**src/rtl/apb_sram_pkg.sv**
```systemverilog
// Shared types and constants for the APB-to-SRAM controller.
package apb_sram_pkg;

  typedef enum logic [1:0] {
    ST_IDLE  = 2'd0,
    ST_ISSUE = 2'd1,
    ST_WAIT  = 2'd2,
    ST_RESP  = 2'd3
  } state_e;

  localparam int RD_LAT_MAX = 4;
  localparam int CNT_W      = $clog2(RD_LAT_MAX + 1);

endpackage

```
**src/rtl/apb_sram_ctrl.sv**
```systemverilog
// APB slave turning each transfer into one SRAM word access with fixed read latency.
// Optional out-of-range error response is enabled by defining APB_SRAM_RANGE_CHK_EN.
module apb_sram_ctrl
  import apb_sram_pkg::*;
#(
  parameter int DATA_W = 32,
  parameter int ADDR_W = 10,
  parameter int DEPTH  = 2**ADDR_W,
  parameter int RD_LAT = 1
) (
  input  logic              PCLK,
  input  logic              PRESERN,
  input  logic              PSEL,
  input  logic              PENABLE,
  input  logic              PWRITE,
  input  logic [31:0]       PADDR,
  input  logic [DATA_W-1:0] PWDATA,
  output logic [DATA_W-1:0] PRDATA,
  output logic              PREADY,
  output logic              PSLVERR,
  output logic              mem_wen,
  output logic              mem_ren,
  output logic [ADDR_W-1:0] mem_addr,
  output logic [DATA_W-1:0] mem_wd,
  input  logic [DATA_W-1:0] mem_rd
);

  state_e              state_q, state_d;
  logic [CNT_W-1:0]    cnt_q, cnt_d;
  logic                wr_q, wr_d;
  logic                err_q, err_d;
  logic [ADDR_W-1:0]   mem_addr_q, mem_addr_d;
  logic [DATA_W-1:0]   mem_wd_q, mem_wd_d;
  logic                mem_wen_q, mem_wen_d;
  logic                mem_ren_q, mem_ren_d;
  logic                pready_q, pready_d;
  logic                pslverr_q, pslverr_d;
  logic [DATA_W-1:0]   prdata_q, prdata_d;

  logic [ADDR_W-1:0]   idx_s;
  logic                range_err_s;
  logic                unused_s;

  assign idx_s = PADDR[ADDR_W+1:2];

`ifdef APB_SRAM_RANGE_CHK_EN
  // Reject words beyond the implemented depth and any aliasing through upper address bits.
  assign range_err_s = ({{(32-ADDR_W){1'b0}}, idx_s} >= 32'(DEPTH)) ||
                       ((PADDR >> (ADDR_W + 2)) != 32'd0);
  assign unused_s    = ^PADDR[1:0];
`else
  assign range_err_s = 1'b0;
  assign unused_s    = ^{PADDR[31:ADDR_W+2], PADDR[1:0]};
`endif

  always_comb begin
    state_d    = state_q;
    cnt_d      = cnt_q;
    wr_d       = wr_q;
    err_d      = err_q;
    mem_addr_d = mem_addr_q;
    mem_wd_d   = mem_wd_q;
    mem_wen_d  = 1'b0;
    mem_ren_d  = 1'b0;
    pready_d   = 1'b0;
    pslverr_d  = 1'b0;
    prdata_d   = prdata_q;

    case (state_q)
      ST_IDLE: begin
        // Strobes are launched here so they appear registered in the ISSUE cycle.
        if (PSEL && !PENABLE) begin
          state_d    = ST_ISSUE;
          mem_addr_d = idx_s;
          mem_wd_d   = PWDATA;
          wr_d       = PWRITE;
          err_d      = range_err_s;
          mem_wen_d  = PWRITE & ~range_err_s;
          mem_ren_d  = ~PWRITE & ~range_err_s;
        end else begin
          state_d = ST_IDLE;
        end
      end
      ST_ISSUE: begin
        if (!PSEL) begin
          state_d = ST_IDLE;
        end else if (err_q) begin
          state_d   = ST_RESP;
          pready_d  = 1'b1;
          pslverr_d = 1'b1;
          if (!wr_q) begin
            prdata_d = '0;
          end else begin
            prdata_d = prdata_q;
          end
        end else if (wr_q) begin
          state_d  = ST_RESP;
          pready_d = 1'b1;
        end else begin
          state_d = ST_WAIT;
          cnt_d   = CNT_W'(RD_LAT);
        end
      end
      ST_WAIT: begin
        if (!PSEL) begin
          state_d = ST_IDLE;
          cnt_d   = '0;
        end else if (cnt_q <= CNT_W'(1)) begin
          state_d  = ST_RESP;
          cnt_d    = '0;
          prdata_d = mem_rd;
          pready_d = 1'b1;
        end else begin
          cnt_d = cnt_q - CNT_W'(1);
        end
      end
      ST_RESP: begin
        state_d = ST_IDLE;
      end
      default: begin
        state_d = ST_IDLE;
        cnt_d   = '0;
      end
    endcase
  end

  always_ff @(posedge PCLK or negedge PRESERN) begin
    if (!PRESERN) begin
      state_q    <= ST_IDLE;
      cnt_q      <= '0;
      wr_q       <= 1'b0;
      err_q      <= 1'b0;
      mem_addr_q <= '0;
      mem_wd_q   <= '0;
      mem_wen_q  <= 1'b0;
      mem_ren_q  <= 1'b0;
      pready_q   <= 1'b0;
      pslverr_q  <= 1'b0;
      prdata_q   <= '0;
    end else begin
      state_q    <= state_d;
      cnt_q      <= cnt_d;
      wr_q       <= wr_d;
      err_q      <= err_d;
      mem_addr_q <= mem_addr_d;
      mem_wd_q   <= mem_wd_d;
      mem_wen_q  <= mem_wen_d;
      mem_ren_q  <= mem_ren_d;
      pready_q   <= pready_d;
      pslverr_q  <= pslverr_d;
      prdata_q   <= prdata_d;
    end
  end

  assign PRDATA   = prdata_q;
  assign PREADY   = pready_q;
  assign PSLVERR  = pslverr_q;
  assign mem_wen  = mem_wen_q;
  assign mem_ren  = mem_ren_q;
  assign mem_addr = mem_addr_q;
  assign mem_wd   = mem_wd_q;

endmodule

```
**config.mk**
```make
export PLATFORM = ihp-sg13g2
export DESIGN_NAME = apb_sram_ctrl
export DESIGN_NICKNAME = d
export VERILOG_FILES = /design/src/rtl/apb_sram_pkg.sv /design/src/rtl/apb_sram_ctrl.sv
export SDC_FILE = /design/constraint.sdc
export NUM_CORES = 1
export LEC_CHECK = 0
export BUFFER_PORTS_ARGS = -buffer_cell sg13g2_buf_4
export CORE_MARGIN = 25
export CORE_UTILIZATION = 51
export CTS_BUF_LIST = sg13g2_buf_8
export CTS_CLUSTER_SIZE = 8
export DETAILED_ROUTE_END_ITERATION = 12
export PLACE_DENSITY = 0.88
export REMOVE_ABC_BUFFERS = 1
export SYNTH_ARGS = -nofsm -noshare
export SYNTH_HDL_FRONTEND = slang
export SYNTH_SLANG_ARGS = --single-unit
```
**constraint.sdc**
```tcl
create_clock -name PCLK -period 2.24 [get_ports PCLK]
set_clock_uncertainty 0.1 [all_clocks]
set_input_delay 0.224 -clock PCLK [delete_from_list [all_inputs] [get_ports PCLK]]
set_output_delay 0.224 -clock PCLK [all_outputs]
set_load 0.02 [all_outputs]
```
Word level (Yosys, flattened, before mapping)

Cells that the tools add are included.

Register bits: 83

Add/sub/neg operators: 1
$lt $le $gt $ge: 1
Equal/unequal tests: 8
Muxes and demuxes: 23
Bitwise operators: 2
Reduce and logical (&&, ||, !) cells: 7

Operators with widths:

| cell                  | number |
|---|---|
| $mux W32              | 3 |
| $mux W3               | 4 |
| $mux W1               | 10 |
| $ne A2 B2 Y1 const B  | 4 |
| $pmux W2 S4           | 1 |
| $mux W2               | 3 |
| $pmux W3 S2           | 1 |
| $reduce_and A6 Y1     | 1 |
| $eq A2 B2 Y1 const B  | 2 |
| $le A3 B1 Y1 const B  | 1 |
| $ne A3 B3 Y1 const B  | 1 |
| $reduce_and A3 Y1     | 1 |
| $sub A3 B1 Y3 const B | 1 |
| $eq A2 B1 Y1 const B  | 1 |
| $logic_not A2 Y1      | 1 |
| $not A1 Y1            | 2 |
| $pmux W1 S2           | 1 |
| $reduce_and A2 Y1     | 1 |
| $reduce_bool A2 Y1    | 1 |
| $logic_and A1 B1 Y1   | 1 |
| $logic_not A1 Y1      | 1 |

Longest topological paths before layout

Gate-level depths: netlist (run 1).

Word-level depth: 4
Gate-level depth with buffers: 5
Mapped depth without buffers: 3

Worst setup path after synthesis (run 1)

No wires, ideal clock.

Path kind: register -> register
From: register state_q[0]
To: register prdata_q[0] (netlist: PRDATA[0])
Setup time: 0.122 ns
Arrival: 0.887 ns
Required time: 2.018 ns
Setup slack: 1.131 ns
Stages on the path, launching flop included: 5
Buffers on the path: 1
Period minus slack after synthesis: 1.109 ns
Path through: dfrbpq_1 nand3b_1 nor3_2 buf_8 mux2_1

Longest elaborated chain between the ends: 3
Elaborated cells on any way between the ends: 9
Classes of those cells: eq/ne (6); bitwise (1); reduce/logical (2)

Ends and longest elaborated chain:

| item                                                 | line                 | source |
|---|---|---|
| start, declared                                      | apb_sram_ctrl.sv:28  | `state_e state_q, state_d;` |
| start signal, assigned                               | apb_sram_ctrl.sv:141 | `state_q <= state_d;` |
| $eq A2 B2 Y1 / $eq A2 B1 Y1 (equally long branches)  | apb_sram_ctrl.sv:69  | `case (state_q)` |
| $ne A2 B2 Y1 (no line), or another cell as far along | n/a                  |  |
| $reduce_and A6 Y1 (no line) *                        | n/a                  |  |
| end signal, assigned                                 | apb_sram_ctrl.sv:151 | `prdata_q <= prdata_d;` |
| end, declared                                        | apb_sram_ctrl.sv:38  | `logic [DATA_W-1:0] prdata_q, prdata_d;` |

Mark *: on every way between the ends. The rest lies on a longest branch, timed or not.
A chain may end at the register's enable or synchronous reset.

Worst setup path in the final report (run 1)

From: register state_q[0]
To: register prdata_q[7] (netlist: PRDATA[7])

The elaborated chain is that of the path after synthesis.

==> run summary, run 1 <==
Levels on crit path -> 5
DR DRC count -> 0
Buf/Inv on CP -> 2
Syn. warnings -> 1
starting density of the core -> 52.1%
commonest cells after routing, fill and taps aside -> buf_4 (155), dfrbpq_1 (83), mux2_1 (72)
R2R cell count -> 5
number of global-route vias before repair -> 2413
ys flop type -> dfrbpq_1
sequential fraction of the synthesis area -> 68.9%
first-pass GRT wire length -> 19400 um
hold_buf cts -> 0
max-fanout violation count -> 1
PortBufs -> 155
Clock power frac -> 17.3%
max-cap viol count -> 0
Net Sw Frac -> 22.7%
Layout area overhead -> 46.9%
IO Pins -> 179
Seq. cell area -> 4070 um^2
Worst path max stage delay -> 320 ps
Startpoint Class -> flop
RSZ-0062 raised after global routing -> false
antenna cell count -> 0
Non-Filler Cell Area, Final -> 8670 um^2
Place WS -> 554 ps
most common cell after layout, fill and taps aside -> buf_4
# Post-CTS Setup Buffers -> 0
Reg2Reg Setup Slack -> 590 ps
Clock Latency Late Sink -> 220 ps
Yosys cell types -> 24
total power -> 0.00544 W
fill cell count -> 443
Crit Path Max Fanout -> 8
Routed Wire Length -> 13500 um
Max Root-Sink Buffers -> 2
CTS HTree Levels -> 4
final worst path period share -> 73.5%
P per Cell Area -> 628 nW/um^2
First-pass DRT Iterations -> 4
grt ovf -> 0
Post-DP HPWL -> 11400 um
Die W -> 158 um
failing checks -> max-fanout violations
crit path max-delay cell type -> nor3_2
largest net degree at the start of global routing -> 17
die footprint -> 24800 um^2
internal power -> 0.00421 W
status -> finished with violations
leakage power -> 252 nW
Final Hold Viols -> 0
Setup crit start -> state_q[0]
slew at the pin with the worst max-slew slack -> 343 ps
Die Y -> 158 um
R2R Path Start -> state_q[0]
sequential power share -> 54.7%
Comb power frac -> 28.0%
highest clock rate -> 608 MHz
CTS tree -> done
crit path kind -> flop to flop
CTS root buffer -> buf_8
PnR worst setup slack -> 594 ps
Worst Setup EP -> PRDATA[7]
DRT antenna net count -> 0
Final Max Tran Viols -> 0
Worst-path clk slew -> 30 ps
via density per instance -> 5.27
flip-flop and latch count after synthesis -> 83
CP Cell Sequence -> nand3b_1 > nor3_2 > buf_2 > buf_1 > mux2_1
via count -> 2129
Nets -> 494
Post-Synthesis Cells -> 202
setup TNS -> 0 ps
Tmin final -> 1650 ps
area of the mapped netlist -> 5900 um^2
# setup viols final -> 0
CP Capture Type -> flop
routed len/inst -> 33.4 um
worst vdd ir -> 7.66 mV
Hold Slack -> 36.4 ps
post_cts resized -> 0
CP Data Required Time -> 2240 ps
Final GP Congestion -> 0.572
Hold Path Class -> primary input to flop
violation count after the first detailed-routing iteration -> 57
placed instance area -> 8200 um^2
NetSw -> 0.00124 W
All-Layer GR Usage -> 7.53%
crit path DAT -> 1650 ps
# clock sinks -> 83
headroom to the max-slew limit -> 86.3%
tapcell count -> 0
number of antenna violations at the first check in global routing -> 0
core area -> 11300 um^2
RR Endpoint -> PRDATA[7]
Multi-input gate area -> 1640 um^2
critical path's top delay family -> simple AND/OR/NAND/NOR gates
Mean Syn Cell Area -> 29.2 um^2
Cell Rows -> 28
share of cells above drive strength 1 -> 44.8%
cts bufs inserted -> 17
==> through the flow <==
stage          util (%)  instances
6_report           76.5        404
5_1_grt            76.5        404
4_1_cts            76.5        404
3_5_place_dp       72.3        374
3_3_place_gp       72.3        374
2_1_floorplan         -        193
==> routing by layer <==
metal,vias to the layer above,track usage (%),routed length (um)
Metal4,0,0,63
Metal2,942,18.0,6880
Metal5,-,0,0
Metal1,1178,-,-
Metal3,9,12.7,6570
==> Yosys cell counts, types with 2 or more instances <==
cell type | number | area, um^2
nor2_1 | 3 | 21.8
mux2_1 | 72 | 1310
buf_8 | 3 | 70.8
dfrbpq_1 | 83 | 4070
a221oi_1 | 2 | 29.0
mux2_2 | 2 | 39.9
o21ai_1 | 3 | 27.2
buf_4 | 5 | 72.6
inv_1 | 6 | 32.7
nand3b_1 | 2 | 25.4
nor2b_1 | 4 | 36.3
nand2_1 | 4 | 29.0
a21oi_1 | 2 | 18.1
==> cells by family after synthesis <==
kind of cell    Yosys count  synth area share [%]
other cells               1                 0.123
compound gates            8                  1.48
mux                      74                  22.8
simple gates             21                  3.57
buf+inv                  15                  3.11
flops                    83                  68.9
==> flip-flops by register name, summed over array words and instances, names as in the netlist, 2 cells and up <==
signal and cells:
mem_addr 10, mem_wd 32, PRDATA 32, cnt_q 3
state_q 2
==> power by group through the flow <==
stage | Clock, W | Combinational, W | Sequential, W
after floorplan | 0 | 0.000387 | 0.00324
after global placement | 0 | 0.00153 | 0.00298
after detailed placement | 0 | 0.00155 | 0.00299
after CTS | 0.000962 | 0.00156 | 0.00299
after global routing | 0.00102 | 0.00162 | 0.00303
final | 0.000939 | 0.00152 | 0.00298
==> how the worst min path moves through the flow <==
stage | start | to | cells after the start
finish | PWRITE | mem_ren | 2
global route | PWRITE | mem_ren | 2
CTS | PWRITE | mem_ren | 2
detailed placement | cnt_q[2] | cnt_q[2] | 2
global placement | cnt_q[2] | cnt_q[2] | 2
floorplan | PWRITE | mem_ren | 1
==> layout make-up <==
class / count / share of cell area (%)
multi-input cells: 103 / 19.0
flip-flops and latches: 83 / 46.9
repair buffers: 181 / 28.2
clock inverters: 13 / 0.816
clock buffers: 17 / 4.63
inverters: 6 / 0.377
tie cells: 1 / 0.0837
==> worst register-to-register path, delay by kind of cell (launching register included) <==
kind | cells | stage delay [ps]
mux | 1 | 220
simple gates | 2 | 510
buf+inv | 2 | 480
flops | 1 | 220
(Power assumes the default switching activity.)
==> inputs of run 2 (changes only) <==
- CORE_UTILIZATION: 51 -> 43
- PLACE_DENSITY: 0.88 -> 0.79
- clock period: 2.24 -> 1.47 ns (I/O delays scaled with it)
==> run 2 against run 1 <==
Cell count rose by 8.4%. Via count rose by 7.0%. Routed wire length rose by 5.8%. The run still ends with max-fanout violations unresolved. Highest routed layer unchanged. Count of clock-buffer cells in the layout did not move. Critical path depth rose by 2. Clock power rose by 53%. Hold slack got worse by 21 ps. Combinational power rose by 57%. Sequential share of layout area fell by 2.6 points. Utilization fell by 7.1 points. Total power rose by 54%.
==> run summary, run 2 (same netlist as run 1, synthesis figures left out) <==
status -> finished with violations (unchanged)
failing checks -> max-fanout violations (unchanged)
Final GP Congestion -> 0.589 (was 0.572)
antenna cell count -> 0 (unchanged)
crit path kind -> primary input to flop (was flop to flop)
first-pass GRT wire length -> 20200 um (was 19400 um)
Max Root-Sink Buffers -> 2 (unchanged)
headroom to the max-slew limit -> 90.9% (was 86.3%)
crit path DAT -> 1400 ps (was 1650 ps)
share of cells above drive strength 1 -> 42.0% (was 44.8%)
via count -> 2278 (was 2129)
max-cap viol count -> 0 (unchanged)
Worst-path clk slew -> 30 ps (about the same)
slew at the pin with the worst max-slew slack -> 227 ps (was 343 ps)
CTS root buffer -> buf_8 (unchanged)
All-Layer GR Usage -> 6.75% (was 7.53%)
Seq. cell area -> 4070 um^2 (unchanged)
Clock Latency Late Sink -> 220 ps (about the same)
Layout area overhead -> 55.5% (was 46.9%)
leakage power -> 353 nW (was 252 nW)
Hold Path Class -> primary input to flop (unchanged)
Routed Wire Length -> 14300 um (was 13500 um)
most common cell after layout, fill and taps aside -> buf_4 (unchanged)
Nets -> 528 (was 494)
routed len/inst -> 32.6 um (was 33.4 um)
highest clock rate -> 717 MHz
core area -> 13200 um^2 (was 11300 um^2)
Final Max Tran Viols -> 0 (unchanged)
final worst path period share -> 94.9%
grt ovf -> 0 (unchanged)
DR WL Metal3 -> 6880 um (was 6570 um)
PortBufs -> 155 (unchanged)
Non-Filler Instances -> 438 (was 404)
# setup viols final -> 0 (unchanged)
Post-DP HPWL -> 11700 um (was 11400 um)
Die W -> 167 um (was 158 um)
# clock sinks -> 83 (unchanged)
die footprint -> 27900 um^2 (was 24800 um^2)
violation count after the first detailed-routing iteration -> 55 (was 57)
Metal4 WL -> 49 um (was 63 um)
max-fanout violation count -> 1 (unchanged)
CP Data Required Time -> 1470 ps (was 2240 ps)
P per Cell Area -> 912 nW/um^2 (was 628 nW/um^2)
tapcell count -> 0 (unchanged)
Inst Count DP -> 379 (was 374)
Most Crowded Layer GR -> Metal2 (unchanged)
starting density of the core -> 44.6% (was 52.1%)
worst vdd ir -> 12.2 mV (was 7.66 mV)
CP Capture Type -> flop (unchanged)
WL Metal2 -> 7370 um (was 6880 um)
fin util -> 69.4% (was 76.5%)
Multi-input gate area -> 1640 um^2 (unchanged)
CTS tree -> done (unchanged)
Metal2 Use GR -> 15.3% (was 18.0%)
DR DRC count -> 0 (unchanged)
number of antenna violations at the first check in global routing -> 0 (unchanged)
First-pass DRT Iterations -> 4 (unchanged)
Cell Rows -> 30 (was 28)
Tmin final -> 1400 ps
DRT antenna net count -> 0 (unchanged)
Final Hold Viols -> 0 (unchanged)
Crit Path Max Fanout -> 6 (was 8)
IO Pins -> 179 (unchanged)
largest net degree at the start of global routing -> 17 (unchanged)
number of global-route vias before repair -> 2550 (was 2413)
via density per instance -> 5.20 (was 5.27)
Metal4 Use GR -> 0% (unchanged)
CTS HTree Levels -> 4 (unchanged)
fill cell count -> 536 (was 443)
commonest cells after routing, fill and taps aside -> buf_4 (157), dfrbpq_1 (83), mux2_1 (72) (was buf_4 (155), dfrbpq_1 (83), mux2_1 (72))
cts bufs inserted -> 17 (unchanged)
Startpoint Class -> primary input (was flop)
Die Y -> 167 um (was 158 um)
GRT Metal3 Usage -> 12.0% (was 12.7%)
-- run 2: critical path, stage by stage --
cell	delay (ps)
dlygate4sd3_1	350
buf_4	100
nand3b_1	150
nor3_2	210
buf_2	140
buf_1	110
mux2_1	180
-- run 2: metal layers --
| metal | vias to the layer above | part of all wire [%] |
|---|---|---|
| Metal5 | - | 0 |
| Metal4 | 0 | 0.34 |
| Metal3 | 9 | 48 |
| Metal2 | 1026 | 52 |
| Metal1 | 1243 | - |
-- run 2: area by class of cell --
type,count,area share (%)
flip-flops and latches,83,44.3
multi-input cells,103,17.9
tie cells,1,0.0791
inverters,6,0.356
clock buffers,17,4.37
repair buffers,215,32.2
clock inverters,13,0.771
-- run 2: path summary, 6_finish.rpt --
kind,slack [ps],start,cells past startpoint,end
setup / recovery,70,PSEL,7,PRDATA[16]
hold / removal,20,mem_rd[11],2,PRDATA[11]
setup reg to reg,200,state_q[0],5,PRDATA[16]
hold reg to reg,220,mem_wd[2],1,mem_wd[2]
max in group asynchronous,700,PRESERN,3,PRDATA[23]
min in group asynchronous,160,PRESERN,2,mem_addr[1]
-- run 2: power by group --
part           total [W]  internal, W  switching [W]
registers        0.00453      0.00421       0.000327
logic            0.00239      0.00138        0.00101
clock network    0.00144     0.000867       0.000576
-- run 2: timing repair --
| item | CTS | global route |
|---|---|---|
| setup endpoints to repair | 0 | 24 |
| gates resized for setup | 0 | 0 |
| setup buffers | 0 | 2 |
| endpoints found under the hold margin | 4 | 24 |
| hold buffers | 3 | 24 |
-- run 2: metrics by stage --
stage	TNS (ps)	power, W	area (um^2)	setup slack (ps)	hold WS [ps]
floorplan	-21480	0.00553	5750	-343	103
global placement	0	0.00688	8250	211	188
detailed placement	0	0.00693	8250	136	189
CTS	0	0.00842	8770	13.7	0.556
global route	-80.6	0.00873	9180	-18.7	0.489
finish	0	0.00837	9180	74.5	15.2
==> inputs of run 3 (changes only) <==
- CORE_UTILIZATION: 43 -> 42
- CTS_BUF_LIST: sg13g2_buf_8 -> sg13g2_buf_16
- PLACE_DENSITY: 0.79 -> 0.78
==> run 3 against run 2 <==
First-iteration DRC count is 51% higher. Non-clock buffer count is 27 lower. Via count is 4.3% lower. Cell count is 6.2% lower. Highest routed layer unchanged. Largest cell class unchanged. Critical endpoint is now PRDATA[20]. The run still ends with max-fanout violations unresolved.
==> run summary, run 3 (same netlist as run 1, synthesis figures left out) <==
Inst Count DP -> 380 (was 379)
PortBufs -> 155 (unchanged)
CTS tree -> done (unchanged)
# clock sinks -> 83 (unchanged)
CTS HTree Levels -> 4 (unchanged)
Non-Filler Instances -> 411 (was 438)
headroom to the max-slew limit -> 90.8% (was 90.9%)
IO Pins -> 179 (unchanged)
Final Hold Viols -> 0 (unchanged)
largest net degree at the start of global routing -> 17 (unchanged)
Layout area overhead -> 54.8% (was 55.5%)
die footprint -> 28400 um^2 (was 27900 um^2)
Clock Latency Late Sink -> 210 ps (was 220 ps)
P per Cell Area -> 1020 nW/um^2 (was 912 nW/um^2)
Routed Wire Length -> 13900 um (was 14300 um)
Place WS -> 229 ps (was 136 ps)
Post-DP HPWL -> 11600 um (was 11700 um)
CP Capture Type -> flop (unchanged)
core area -> 13400 um^2 (was 13200 um^2)
CTS root buffer -> buf_16 (was buf_8)
grt ovf -> 0 (unchanged)
CP Cell Sequence -> nand3b_1 > nor3_2 > buf_8 > buf_2 > mux2_1 (was dlygate4sd3_1 > buf_4 > nand3b_1 > nor3_2 > buf_2 > buf_1 > mux2_1)
RSZ-0062 raised after global routing -> false
Hold Path Class -> primary input to flop (unchanged)
Tmin final -> 1240 ps (was 1400 ps)
crit path max-delay cell type -> dfrbpq_1 (was dlygate4sd3_1)
crit path kind -> flop to flop (was primary input to flop)
PnR worst setup slack -> 232 ps (was 74.5 ps)
R2R cell count -> 5 (unchanged)
Reg2Reg Setup Slack -> 230 ps (was 200 ps)
Startpoint Class -> flop (was primary input)
Final Max Tran Viols -> 0 (unchanged)
Max Root-Sink Buffers -> 2 (unchanged)
All-Layer GR Usage -> 6.72% (was 6.75%)
failing checks -> max-fanout violations (unchanged)
via count -> 2181 (was 2278)
fill cell count -> 574 (was 536)
tapcell count -> 0 (unchanged)
RR Endpoint -> PRDATA[20] (was PRDATA[16])
CP Data Required Time -> 1450 ps (was 1470 ps)
slew at the pin with the worst max-slew slack -> 231 ps (was 227 ps)
Worst-path clk slew -> 20 ps (was 30 ps)
fin util -> 68.2% (was 69.4%)
commonest cells after routing, fill and taps aside -> buf_4 (157), dfrbpq_1 (83), mux2_1 (72) (unchanged)
Hold Path Origin -> PSEL (was mem_rd[11])
cts bufs inserted -> 17 (unchanged)
max-cap viol count -> 0 (unchanged)
First-pass DRT Iterations -> 4 (unchanged)
Hold Path Sink -> state_q[1] (was PRDATA[11])
antenna cell count -> 0 (unchanged)
leakage power -> 365 nW (was 353 nW)
Die W -> 169 um (was 167 um)
max-fanout violation count -> 1 (unchanged)
routed len/inst -> 33.7 um (was 32.6 um)
total power -> 0.00930 W (was 0.00837 W)
# Post-CTS Setup Buffers -> 0 (unchanged)
R2R Path Start -> state_q[1] (was state_q[0])
Nets -> 501 (was 528)
violation count after the first detailed-routing iteration -> 83 (was 55)
DRT antenna net count -> 0 (unchanged)
share of cells above drive strength 1 -> 45.5% (was 42.0%)
final worst path period share -> 84.2% (was 94.9%)
status -> finished with violations (unchanged)
first-pass GRT wire length -> 20400 um (was 20200 um)
# setup viols final -> 0 (unchanged)
starting density of the core -> 44.1% (was 44.6%)
Final GP Congestion -> 0.576 (was 0.589)
DR DRC count -> 0 (unchanged)
Worst path max stage delay -> 230 ps (was 350 ps)
Hold Path Stages -> 3 (was 2)
number of antenna violations at the first check in global routing -> 0 (unchanged)
most common cell after layout, fill and taps aside -> buf_4 (unchanged)
Die Y -> 169 um (was 167 um)
crit path DAT -> 1220 ps (was 1400 ps)
Crit Path Max Fanout -> 8 (was 6)
Cell Rows -> 30 (unchanged)
worst vdd ir -> 13.7 mV (was 12.2 mV)
via density per instance -> 5.31 (was 5.20)
highest clock rate -> 808 MHz (was 717 MHz)
number of global-route vias before repair -> 2545 (was 2550)
[run 3: per-layer routing]
layer	global-route usage, %	up-vias	routed length, um
Metal1	-	1189	-
Metal2	16.9	980	7710
Metal3	10.7	12	6110
Metal4	0	0	52
Metal5	0	-	0
[run 3: power breakdown]
group          internal (W)  switching (W)
logic               0.00135        0.00100
clock network       0.00169       0.000716
registers           0.00421       0.000323
total               0.00726        0.00204
[run 3: worst max-delay path: cells and delay by family, from the launching register on]
kind	cells	cell delay (ps)
simple gates	2	310
buf+inv	2	270
flops	1	230
mux	1	200
[run 3: cell type report]
type | instances | area (um^2) | share of cell area (%)
sequential | 83 | 4070 | 44.5
timing repair buffer | 188 | 2540 | 27.8
multi-input combinational | 103 | 1640 | 18.0
clock buffer | 17 | 771 | 8.44
clock inverter | 13 | 70.8 | 0.775
inverter | 6 | 32.7 | 0.358
tie | 1 | 7.26 | 0.0795
[run 3: metrics by stage]
step	area, um^2	hold slack [ps]	setup TNS, ps
CTS	9130	1.51	0
floorplan	5750	103	-21480
detailed placement	8280	189	0
global placement	8280	183	0
global route	9130	9.59	0
finish	9130	17.8	0
[run 3: repair_timing]
item | CTS | global route
hold buffers | 1 | 0
endpoints found under the hold margin | 2 | 0
resized for setup | 0 | 0
[run 3: worst max path at each step]
stage / from / end / slack [ps] / depth (start not counted)
CTS: state_q[0] / PRDATA[20] / 200 / 5
global placement: state_q[0] / mem_wd[0] / 240 / 5
detailed placement: state_q[0] / mem_wd[3] / 230 / 5
global route: state_q[0] / PRDATA[20] / 110 / 5
floorplan: state_q[1] / mem_addr[0] / -340 / 3
finish: state_q[1] / PRDATA[20] / 230 / 5
